<file path="src/rtl/acq_readout_ctrl.sv">
// acq_readout_ctrl
//   Arms an acquisition, waits for a fresh record, then reads the sample RAM
//   back channel by channel and streams one byte per sample to the host.
//
// Ports
//   clk, reset             clock (rising edge), asynchronous active-high reset
//   arm, auto_rearm, abort  control: start, repeat after readout, cancel
//   chan_mask, nsmp        channels to read, samples per channel
//   triggerpoint           pre-trigger sample count
//   wraddress_triggerpoint RAM write address at the trigger
//   data_ready             acquisition block holds a full record
//   ram_q                  RAM read data, channel i in bits [8i+7:8i], one cycle after rden
//   start_trigger          one-cycle pulse that starts an acquisition
//   rden, rdaddress        RAM read enable / address (address holds when idle)
//   tx_data, tx_valid,     byte stream to host
//   tx_ready
//   busy, done             not-IDLE flag (registered), end-of-readout pulse
//   state_dbg              current FSM state
//
// Handshake: a byte transfers on a rising clk edge where tx_valid and
// tx_ready are both high. tx_data and tx_valid stay stable from the cycle
// tx_valid rises until that transfer, and tx_valid is low the cycle after.
module acq_readout_ctrl #(
  parameter int ram_width = 10
) (
  input  logic                 clk,
  input  logic                 reset,
  input  logic                 arm,
  input  logic                 auto_rearm,
  input  logic                 abort,
  input  logic [3:0]           chan_mask,
  input  logic [ram_width-1:0] nsmp,
  input  logic [ram_width-1:0] triggerpoint,
  input  logic [ram_width-1:0] wraddress_triggerpoint,
  input  logic                 data_ready,
  input  logic [31:0]          ram_q,
  output logic                 start_trigger,
  output logic                 rden,
  output logic [ram_width-1:0] rdaddress,
  output logic [7:0]           tx_data,
  output logic                 tx_valid,
  input  logic                 tx_ready,
  output logic                 busy,
  output logic                 done,
  output logic [2:0]           state_dbg
);

  typedef enum logic [2:0] {
    IDLE, ARM, WAIT_CLR, WAIT_RDY, FETCH, CAPT, SEND, NEXT
  } state_t;

  state_t               state, next_state;
  logic [ram_width-1:0] k, k_n;
  logic [ram_width-1:0] base, base_n;
  logic [ram_width-1:0] nsmp_l, nsmp_n;
  logic [3:0]           mask_l, mask_n;
  logic [1:0]           chan, chan_n;
  logic                 empty, empty_n;
  logic [1:0]           lo_chan;
  logic [1:0]           hi_chan;
  logic                 hi_found;
  logic                 k_more;
  logic [7:0]           ram_byte;

  assign state_dbg = state;
  assign ram_byte  = ram_q[{chan, 3'b000} +: 8];
  // One extra bit so k+1 cannot wrap when nsmp is at its maximum.
  assign k_more    = ({1'b0, k} + {{ram_width{1'b0}}, 1'b1}) < {1'b0, nsmp_l};

  // Lowest enabled channel of the incoming mask (first channel of a readout).
  always_comb begin
    lo_chan = 2'd0;
    for (int i = 3; i >= 0; i--) begin
      if (chan_mask[i]) lo_chan = 2'(i);
    end
  end

  // Lowest enabled channel strictly above the current one, from the latched mask.
  always_comb begin
    hi_found = 1'b0;
    hi_chan  = chan;
    for (int i = 3; i >= 0; i--) begin
      if (mask_l[i] && (2'(i) > chan)) begin
        hi_found = 1'b1;
        hi_chan  = 2'(i);
      end
    end
  end

  always_comb begin
    next_state    = state;
    k_n           = k;
    chan_n        = chan;
    base_n        = base;
    nsmp_n        = nsmp_l;
    mask_n        = mask_l;
    empty_n       = empty;
    start_trigger = 1'b0;
    done          = 1'b0;
    case (state)
      IDLE:     if (arm) next_state = ARM;
      ARM: begin
        start_trigger = 1'b1;
        next_state    = WAIT_CLR;
      end
      // A data_ready left over from the previous record must drop first.
      WAIT_CLR: if (!data_ready) next_state = WAIT_RDY;
      WAIT_RDY: begin
        if (data_ready) begin
          base_n     = wraddress_triggerpoint - triggerpoint;
          nsmp_n     = nsmp;
          mask_n     = chan_mask;
          chan_n     = lo_chan;
          k_n        = '0;
          empty_n    = (chan_mask == 4'd0) || (nsmp == '0);
          next_state = empty_n ? NEXT : FETCH;
        end
      end
      FETCH:    next_state = CAPT;
      CAPT:     next_state = SEND;
      SEND:     if (tx_ready) next_state = NEXT;
      NEXT: begin
        if (!empty && k_more) begin
          k_n        = k + 1'b1;
          next_state = FETCH;
        end else if (!empty && hi_found) begin
          chan_n     = hi_chan;
          k_n        = '0;
          next_state = FETCH;
        end else begin
          done       = 1'b1;
          next_state = auto_rearm ? ARM : IDLE;
        end
      end
      default:  next_state = IDLE;
    endcase
    if (abort) begin
      next_state    = IDLE;
      start_trigger = 1'b0;
      done          = 1'b0;
    end
  end

  always_ff @(posedge clk or posedge reset) begin
    if (reset) begin
      state     <= IDLE;
      k         <= '0;
      chan      <= 2'd0;
      base      <= '0;
      nsmp_l    <= '0;
      mask_l    <= 4'd0;
      empty     <= 1'b0;
      rden      <= 1'b0;
      rdaddress <= '0;
      tx_data   <= 8'd0;
      tx_valid  <= 1'b0;
      busy      <= 1'b0;
    end else begin
      state  <= next_state;
      k      <= k_n;
      chan   <= chan_n;
      base   <= base_n;
      nsmp_l <= nsmp_n;
      mask_l <= mask_n;
      empty  <= empty_n;
      // Outputs are registered from next_state so they line up with the state.
      rden   <= (next_state == FETCH);
      if (next_state == FETCH) rdaddress <= base_n + k_n;
      if (state == CAPT && !abort) tx_data <= ram_byte;
      tx_valid <= (next_state == SEND);
      busy     <= (next_state != IDLE);
    end
  end

endmodule

</file>
<file path="config.mk">
export PLATFORM = ihp-sg13g2
export DESIGN_NAME = acq_readout_ctrl
export DESIGN_NICKNAME = d
export VERILOG_FILES = /design/src/rtl/acq_readout_ctrl.sv
export SDC_FILE = /design/constraint.sdc
export NUM_CORES = 1
export LEC_CHECK = 0
export BUFFER_PORTS_ARGS = -buffer_cell sg13g2_buf_2
export CAP_MARGIN = 20
export CORE_MARGIN = 35
export CORE_UTILIZATION = 30
export CTS_BUF_LIST = sg13g2_buf_8
export DETAILED_ROUTE_END_ITERATION = 8
export PLACE_DENSITY = 0.58
export REMOVE_ABC_BUFFERS = 1
export SETUP_SLACK_MARGIN = 0.1
export SYNTH_ARGS = -nofsm -noshare
export SYNTH_HDL_FRONTEND = slang
export SYNTH_SLANG_ARGS = --single-unit
</file>
<file path="constraint.sdc">
create_clock -name clk -period 2.5 [get_ports clk]
set_input_delay 0.5 -clock clk [delete_from_list [all_inputs] [get_ports clk]]
set_output_delay 0.5 -clock clk [all_outputs]
set_load 0.01 [all_outputs]
</file>
== After elaboration in Yosys (flattened, before gate mapping) ==
Index checks and enable logic that the tools add are counted.

* Add/subtract/negate cells: 4
* $lt $le $gt $ge: 4
* Eq/ne operators: 13
* Shift-type cells: 1
* Muxes and demuxes: 36
* Reduce and logical (&&, ||, !) cells: 16

{| class="wikitable"
|+ Operators by type and width
! cell !! count
|-
| two-way mux 10 bit || 5
|-
| indexed part select 32 x 6 -> 8 bit || 1
|-
| case mux 3 bit (8 select lines) || 1
|-
| two-way mux 2 bit || 11
|-
| two-way mux 3 bit || 7
|-
| case mux 10 bit (2 select lines) || 1
|-
| == test 3 bit, second input constant || 6
|-
| adder 10 x 1 -> 11 bit, second input constant || 1
|-
| < comparator 11 x 10 -> 1 bit || 1
|-
| adder 10 x 1 -> 10 bit, second input constant || 1
|-
| adder 10 bit || 1
|-
| logical NOT 10 bit || 1
|-
| two-way mux 1 bit || 10
|-
| subtractor 10 bit || 1
|-
| == test 3 x 2 -> 1 bit, second input constant || 2
|-
| logical AND 1 bit || 6
|-
| != test 2 bit, second input constant || 3
|-
| AND reduction 5 bit || 1
|-
| greater-than comparator 2 bit, first input constant || 2
|-
| logical NOT 4 bit || 1
|-
| != test 4 bit, second input constant || 1
|-
| case mux 2 bit (2 select lines) || 1
|-
| == test 3 x 1 -> 1 bit, second input constant || 1
|-
| logical NOT 3 bit || 1
|-
| other kinds (6) || 7
|}

* Register bits after elaboration: 61
* Input bits: 73
* Output and inout port bits: 26
* Word-level logic and storage cells: 86

== Longest topological paths before layout ==
Gate-level depths: netlist of the first run.

* Depth after elaboration: 11
* Mapped depth: 20
* Depth with buffers taken out: 13

== Worst setup path after synthesis of the first run ==
Ideal clock, no wire load.

* Path kind: input port to flip-flop
* Start point: input wraddress_triggerpoint[1]
* End point: register rdaddress[9]
* Setup time: 119 ps
* Arrival time: 2,400 ps
* Required time: 2,381 ps
* Slack: -19 ps
* Stages on the path: 14
* Path through: buf_4 nand3b_1 and2_1 a221oi_1 o21ai_1 o21ai_1 o21ai_1 and4_1 nor4_2 or2_2 and4_1 a221oi_1 or4_1 nand3_1

* Word-level cells in the longest chain between the ends: 4

{| class="wikitable"
|+ Ends and longest elaborated chain
! what !! line !! source
|-
| start, declared || 34 || <nowiki>input logic [ram_width-1:0] wraddress_triggerpoint,</nowiki>
|-
| subtractor 10 bit || 110 || <nowiki>base_n = wraddress_triggerpoint - triggerpoint;</nowiki>
|-
| two-way mux 10 bit || 109 || <nowiki>if (data_ready) begin</nowiki>
|-
| two-way mux 10 bit || 100 || <nowiki>case (state)</nowiki>
|-
| adder 10 bit || 168 || <nowiki>if (next_state == FETCH) rdaddress <= base_n + k_n;</nowiki>
|-
| end signal, assigned || 168 ||
|-
| end, declared || 39 || <nowiki>output logic [ram_width-1:0] rdaddress,</nowiki>
|}

Every way passes these cells.
A chain may end at the register's enable or synchronous reset.

== Worst setup path in the final report of the first run ==
* Start point: register k[3]
* End point: register rdaddress[9]

* Word-level cells in the longest chain between the ends: 7
* Elaborated cells between the ends (all ways): 13
* Those cells by class: 3 x add/sub; 1 x order compare; 1 x eq/ne; 7 x mux; 1 x reduce/logical

{| class="wikitable"
|+ Ends and longest elaborated chain
! what !! line !! source
|-
| start, declared || 53 || <nowiki>logic [ram_width-1:0] k, k_n;</nowiki>
|-
| start signal, assigned || 160 || <nowiki>k <= k_n;</nowiki>
|-
| branches (longest 7 deep; another with adder 10 x 1 -> 11 bit) || - ||
|}

Several ways; the timed one is not identified.

==> impl_metrics.tcl, run 1 <==
set metrics [dict create \
    first_pass_iters 5 \
    violations "fanout limit" \
    synth.top_cells.by_count "dfrbpq_1 (60), o21ai_1 (54), nand2_1 (43)" \
    tns_ps 0 \
    reg2reg_slack_ps 80 \
    design_area_um2 9930 \
    sw_frac_of_total_pct 28.03 \
    syn-instance-count 550 \
    ff_latch_area_um2 2945 \
    yosysTopAreaCell "dfrbpq_1" \
    crit_type "flip-flop to flip-flop" \
    drt-total-wl_um 21110 \
    avgSynthCellArea_um2 15.34 \
    cp-start-kind "flip-flop" \
    drc 0 \
    routabilityCongestion 0.5742 \
    gr-total-overflow 0 \
    wl_metal4_um 538 \
    rsz0062_at_grt "yes" \
    ys_seq_area_share_pct 34.84 \
    clkTransAtPathRegs_ps 30 \
    hp-class "flip-flop to flip-flop" \
    antenna_found_initial 0 \
    die_w_um 237.7 \
    via_count 4556 \
    ant_nets 0 \
    metal2_length_um 11410 \
    drv_cap 0 \
    post-route-util_pct 36.47 \
    dpl.hpwl_um 17590 \
    track_usage_pct 4.872 \
    critPathSlowestCell "or3_2" \
    ys_seq_elements 60 \
    clock-sinks 60 \
    p_comb_share_pct 34.2 \
    outcome "finished, violations left" \
    yosysWarnings 1 \
    wl_per_cell_um 28.75 \
    area_growth_pct 17.70 \
    coreArea_um2 27230 \
    hold_viol 0 \
    cpPeakStageDelay_ps 240 \
    p_per_area_nw_per_um2 405.5 \
    pre_cts_ws_ps -159.1 \
    numCtsBuffers 17 \
    hold-path-endpoint "rdaddress[5]" \
    synth_area_um2 8437 \
    multi_input_area_um2 4619 \
    intPower_mw 2.897 \
    cts_hold_buf 0 \
    htree_levels 4 \
    seqPwrFrac_pct 46.1 \
    ir_drop_v 0.009558 \
    io_buffers 98 \
    rows 43 \
    synth_top_flop_cell "dfrbpq_1" \
    ios 99 \
    path_max_fanout 5 \
    worstMarginPinSlew_ps 390.3 \
    drv_fanout 1 \
    path_common_cell "a221oi_1" \
    dpl_cell_area_um2 9335 \
    dieArea_um2 56500 \
    max_freq_ghz 0.4134 \
    leakage_nw 1130 \
    relSlewSlack_pct 84.43 \
    cp_cell_sequence "and4_2, nand3_1, mux2_1, a221oi_1, or3_2, buf_1, a221oi_1, a21oi_1, a22oi_1, a221oi_1, or3_1, a221oi_1, buf_2, or4_1, nand3_1" \
    post-route-min-period_ps 2419 \
    clock_latency_ps 230 \
    endpoint_kind "flip-flop" \
    die_h_um 237.7 \
    synth_cell_types 39 \
    reg2reg_from "k[3]" \
    via_per_inst 6.207 \
    yosysMostFrequentCell "dfrbpq_1" \
    rr_worst_depth 15 \
    start_util_pct 30.99 \
    clock-root-buffer "buf_8" \
    cts_tree "done" \
    drv_slew 0 \
    clock_skew_ps 8.969 \
    cp-startpoint "k[3]" \
    synth_top_area_share_pct 34.84 \
    clockBufferDepth 2 \
    diodes 0 \
    dp.cells 697 \
    final_cells 734 \
    timing.final.ws_setup_ps 81.09 \
    power_switching_mw 1.129 \
    hold_depth 2 \
    cp.arrival_ps 2510 \
    grt_pass1_vias 4586 \
    hp-start "rdaddress[5]" \
    drt_iter0_markers 257 \
    required_ps 2590 \
    layout.nets 805 \
    reg2reg_to "rdaddress[9]" \
    setup_viol 0 \
    grt_first_pass_wirelength_um 31960 \
    final_layout_size_suffix_gt1_share_pct 21.12 \
    finalCritPeriodShare_pct 96.76 \
    n_fill_cell 1785 \
    synth.top_cells.by_area "dfrbpq_1 (35%), o21ai_1 (5.8%), mux2_1 (5.2%), xnor2_1 (4.0%), buf_8 (3.9%)" \
    taps 0 \
    grt_max_degree 17 \
    route.metal3.wl_um 9155 \
    p_clk_share_pct 19.7 \
]
power groups by stage:
stage / clock network, mW / registers (mW) / logic [mW]
floorplan: 0 / 1.90 / 0.848
global placement: 0 / 1.86 / 1.32
global route: 0.857 / 1.89 / 1.53
detailed placement: 0 / 1.87 / 1.35
CTS: 0.815 / 1.86 / 1.38
finish: 0.791 / 1.86 / 1.38
metrics by stage:
step / hold WS, ps / total power, mW
6_report: 282.6 / 4.027
5_1_grt: 299.6 / 4.269
4_1_cts: 284.5 / 4.053
3_5_place_dp: 275.9 / 3.220
3_3_place_gp: 277.0 / 3.179
2_1_floorplan: 274.3 / 2.745
area by class of cell:
class	instances	area share, %
clock inverter	4	0.2193
multi-input combinational	410	46.52
timing repair buffer	210	17.76
sequential	60	29.65
inverter	33	1.809
clock buffer	17	4.038
metal layers:
metal / track usage [%] / vias to the layer above / share of wire, %
Metal4: 0 / 0 / 2.5
Metal2: 12.12 / 2094 / 54
Metal1: - / 2351 / -
Metal3: 7.800 / 111 / 43
Metal5: 0 / - / 0
how the worst max path moves through the flow:
stage                     slack (ps)           end
after global placement           -30  rdaddress[9]
final                             80  rdaddress[9]
after CTS                        100  rdaddress[9]
after global routing             -60  rdaddress[9]
after detailed placement        -160  rdaddress[9]
after floorplan                 -270  rdaddress[8]
logic make-up (layout without fill, tap and decap cells):
family	count (synthesis)	in the layout	synth area share (%)
AND/OR/NAND/NOR	213	213	23.76
buffers and inverters	80	264	10.71
AO/OA/AOI/OAI	134	134	16.51
multiplexers	33	33	9.011
flip-flops	60	60	34.84
XOR/XNOR	30	30	5.162
cell usage in the layout (no fill, tap or decap), types with 15 or more instances in the layout:
master / n
a21oi_1: 32
a21o_1: 16
a221oi_1: 16
nor3_1: 15
mux2_1: 24
o21ai_1: 54
nor2_1: 32
nand2b_1: 17
buf_1: 95
xnor2_1: 23
and2_1: 21
nand2_1: 43
buf_2: 111
buf_8: 18
dfrbpq_1: 57
inv_1: 37
critical path: cells and delay by family, from the launching register on:
kind / cells / cell delay, ps
AND/OR/NAND/NOR: 6 / 1000
AO/OA/AOI/OAI: 6 / 660
buffers and inverters: 2 / 230
flip-flops: 1 / 200
multiplexers: 1 / 190
repair_timing:
item	4_1_cts	5_1_grt
gates cloned	0	0
resized for setup	10	7
setup endpoints to repair	6	7
pin swaps	16	7
hold endpoints to repair	0	0
setup buffers	14	2
state kept, by name, indices dropped and copies added, names as in the netlist:
register and count:
rden 1, chan 2, state_dbg 3, nsmp_l 10, rdaddress 10, empty 1
mask_l 3, k 10, busy 1, tx_data 8, base 10, tx_valid 1
Power figures use the tool's default switching activity.
==> run 2, diff against run 1 <==
Settings changed: PLACE_DENSITY 0.58 to 0.56.
==> run 2 against run 1 <==
Effect of this change: first-iteration DRC count decreased by 27%; final cell count increased by 1.9%; largest cell class unchanged; largest power group unchanged; final area increased by 1.2%; the flow still finishes with violations (fanout limit).
==> impl_metrics.tcl, run 2 (same netlist as run 1, synthesis figures left out) <==
set metrics [dict create \
    outcome "finished, violations left" \
    violations "fanout limit" \
    hold_viol 0 \
    leakage_nw 1123 \
    relSlewSlack_pct 84.21 \
    final_cells 748 \
    cts_tree "done" \
    pre_cts_ws_ps -116.4 \
    final_common_cell "buf_1" \
    p_comb_share_pct 34.4 \
    timing.final.ws_setup_ps 113.5 \
    clock-root-buffer "buf_8" \
    dieArea_um2 56500 \
    cp_cell_sequence "and4_2, nand3_1, mux2_1, a221oi_1, or3_2, nand2_2, buf_2, a21o_1, a22oi_1, or2_2, and4_1, a221oi_1, buf_2, or4_1, nand3_1" \
    rsz0062_at_grt "yes" \
    sw_frac_of_total_pct 27.84 \
    die_h_um 237.7 \
    ios 99 \
    taps 0 \
    seqPwrFrac_pct 46.1 \
    n_fill_cell 1774 \
    dpl.hpwl_um 16900 \
    layout.nets 819 \
    coreArea_um2 27230 \
    layout_common_cells "buf_1 (111), buf_2 (109), dfrbpq_1 (56)" \
    busiest_layer "Metal2" \
    cp.arrival_ps 2490 \
    ir_drop_v 0.004494 \
    io_buffers 98 \
    rr_worst_depth 15 \
    hp-start "rdaddress[2]" \
    start_util_pct 30.99 \
    hold_depth 2 \
    rows 43 \
    drt-total-wl_um 20380 \
    critPathSlowestCell "and4_2" \
    intPower_mw 2.905 \
    reg2reg_to "rdaddress[9]" \
    gr-total-overflow 0 \
    gr-usage-metal4_pct 0.02990 \
    drv_fanout 1 \
    grt_pass1_vias 4601 \
    cpPeakStageDelay_ps 240 \
    power_switching_mw 1.121 \
    clock_latency_ps 230 \
    metal2_usage_pct 11.48 \
    path_max_fanout 5 \
    htree_levels 4 \
    post-route-min-period_ps 2386 \
    finalCritPeriodShare_pct 95.46 \
    reg2reg_from "k[4]" \
    endpoint_kind "flip-flop" \
    setup_viol 0 \
    wl_per_cell_um 27.24 \
    max_freq_ghz 0.4190 \
    drv_slew 0 \
    drv_cap 0 \
    p_clk_share_pct 19.5 \
    cp-start-kind "flip-flop" \
    dp.cells 708 \
    hold-path-endpoint "rdaddress[2]" \
    drt_iter0_markers 187 \
    diodes 0 \
    grt_use_metal3_pct 7.740 \
    worstMarginPinSlew_ps 395.9 \
    numCtsBuffers 17 \
    via_per_inst 5.999 \
    p_per_area_nw_per_um2 400.9 \
    hp-class "flip-flop to flip-flop" \
    first_pass_iters 4 \
    antenna_found_initial 0 \
    cp_top_family "simple AND/OR/NAND/NOR gates" \
    clock_skew_ps 9.136 \
    required_ps 2610 \
    drc 0 \
    clockBufferDepth 2 \
    clkTransAtPathRegs_ps 30 \
    reg2reg_slack_ps 110 \
    die_w_um 237.7 \
    worst-path-buf-inv 2 \
    area_growth_pct 19.07 \
    crit_type "flip-flop to flip-flop" \
    ant_nets 0 \
    via_count 4487 \
    track_usage_pct 4.721 \
    clock-sinks 60 \
    routabilityCongestion 0.5558 \
    final_layout_size_suffix_gt1_share_pct 20.72 \
    grt_first_pass_wirelength_um 31170 \
    grt_max_degree 17 \
]
## run 2: worst max-delay path by stage
| stage | from | end | slack [ps] | cells after the start |
|---|---|---|---|---|
| floorplan | data_ready | rdaddress[8] | -270 | 10 |
| global placement | wraddress_triggerpoint[0] | rdaddress[9] | -30 | 17 |
| CTS | k[0] | rdaddress[9] | 110 | 15 |
| finish | k[4] | rdaddress[9] | 110 | 15 |
| detailed placement | wraddress_triggerpoint[0] | rdaddress[9] | -120 | 17 |
| global route | k[1] | rdaddress[6] | -90 | 18 |
## run 2: tightest hold or removal path, delay by kind of cell (launching register included)
| kind | cells | cell delay, ps |
|---|---|---|
| flops | 1 | 170 |
| simple gates | 1 | 40 |
| compound gates | 1 | 40 |
## run 2: per-layer routing
layer	routed length [um]	vias to the layer above
Metal1	-	2372
Metal2	10850	2014
Metal3	8969	101
Metal4	558	0
Metal5	0	-
## run 2: through the flow
step	total power, mW	cell area, um^2	util [%]	hold slack, ps	TNS, ps
2_1_floorplan	2.745	7713	-	274.3	-634.5
6_report	4.027	10050	36.90	287.2	0
3_3_place_gp	3.195	9419	34.59	277.3	-31.01
4_1_cts	4.032	9947	36.53	287.5	0
3_5_place_dp	3.221	9419	34.59	279.5	-209.8
5_1_grt	4.267	10050	36.90	312.8	-339.5
## run 2: final cells by class
type / count / area (um^2) / share of cell area (%)
clock buffers: 17 / 401.0 / 3.991
clock inverters: 4 / 21.77 / 0.2167
inverters: 33 / 179.6 / 1.788
multi-input cells: 410 / 4627 / 46.05
flip-flops and latches: 60 / 2947 / 29.33
repair buffers: 224 / 1871 / 18.62
## run 2: what timing repair did
| action | in CTS | in global routing |
|---|---|---|
| resized for setup | 7 | 12 |
| endpoints found under the setup margin | 5 | 11 |
| hold buffers | 0 | 0 |
| pin swaps | 11 | 10 |
| setup buffers | 13 | 6 |
## run 2: power by group through the flow
stage	sequential, mW	combinational, mW	clock [mW]
after floorplan	1.90	0.848	0
after global placement	1.86	1.33	0
after detailed placement	1.87	1.35	0
after CTS	1.86	1.37	0.803
after global routing	1.88	1.54	0.845
final	1.85	1.39	0.786
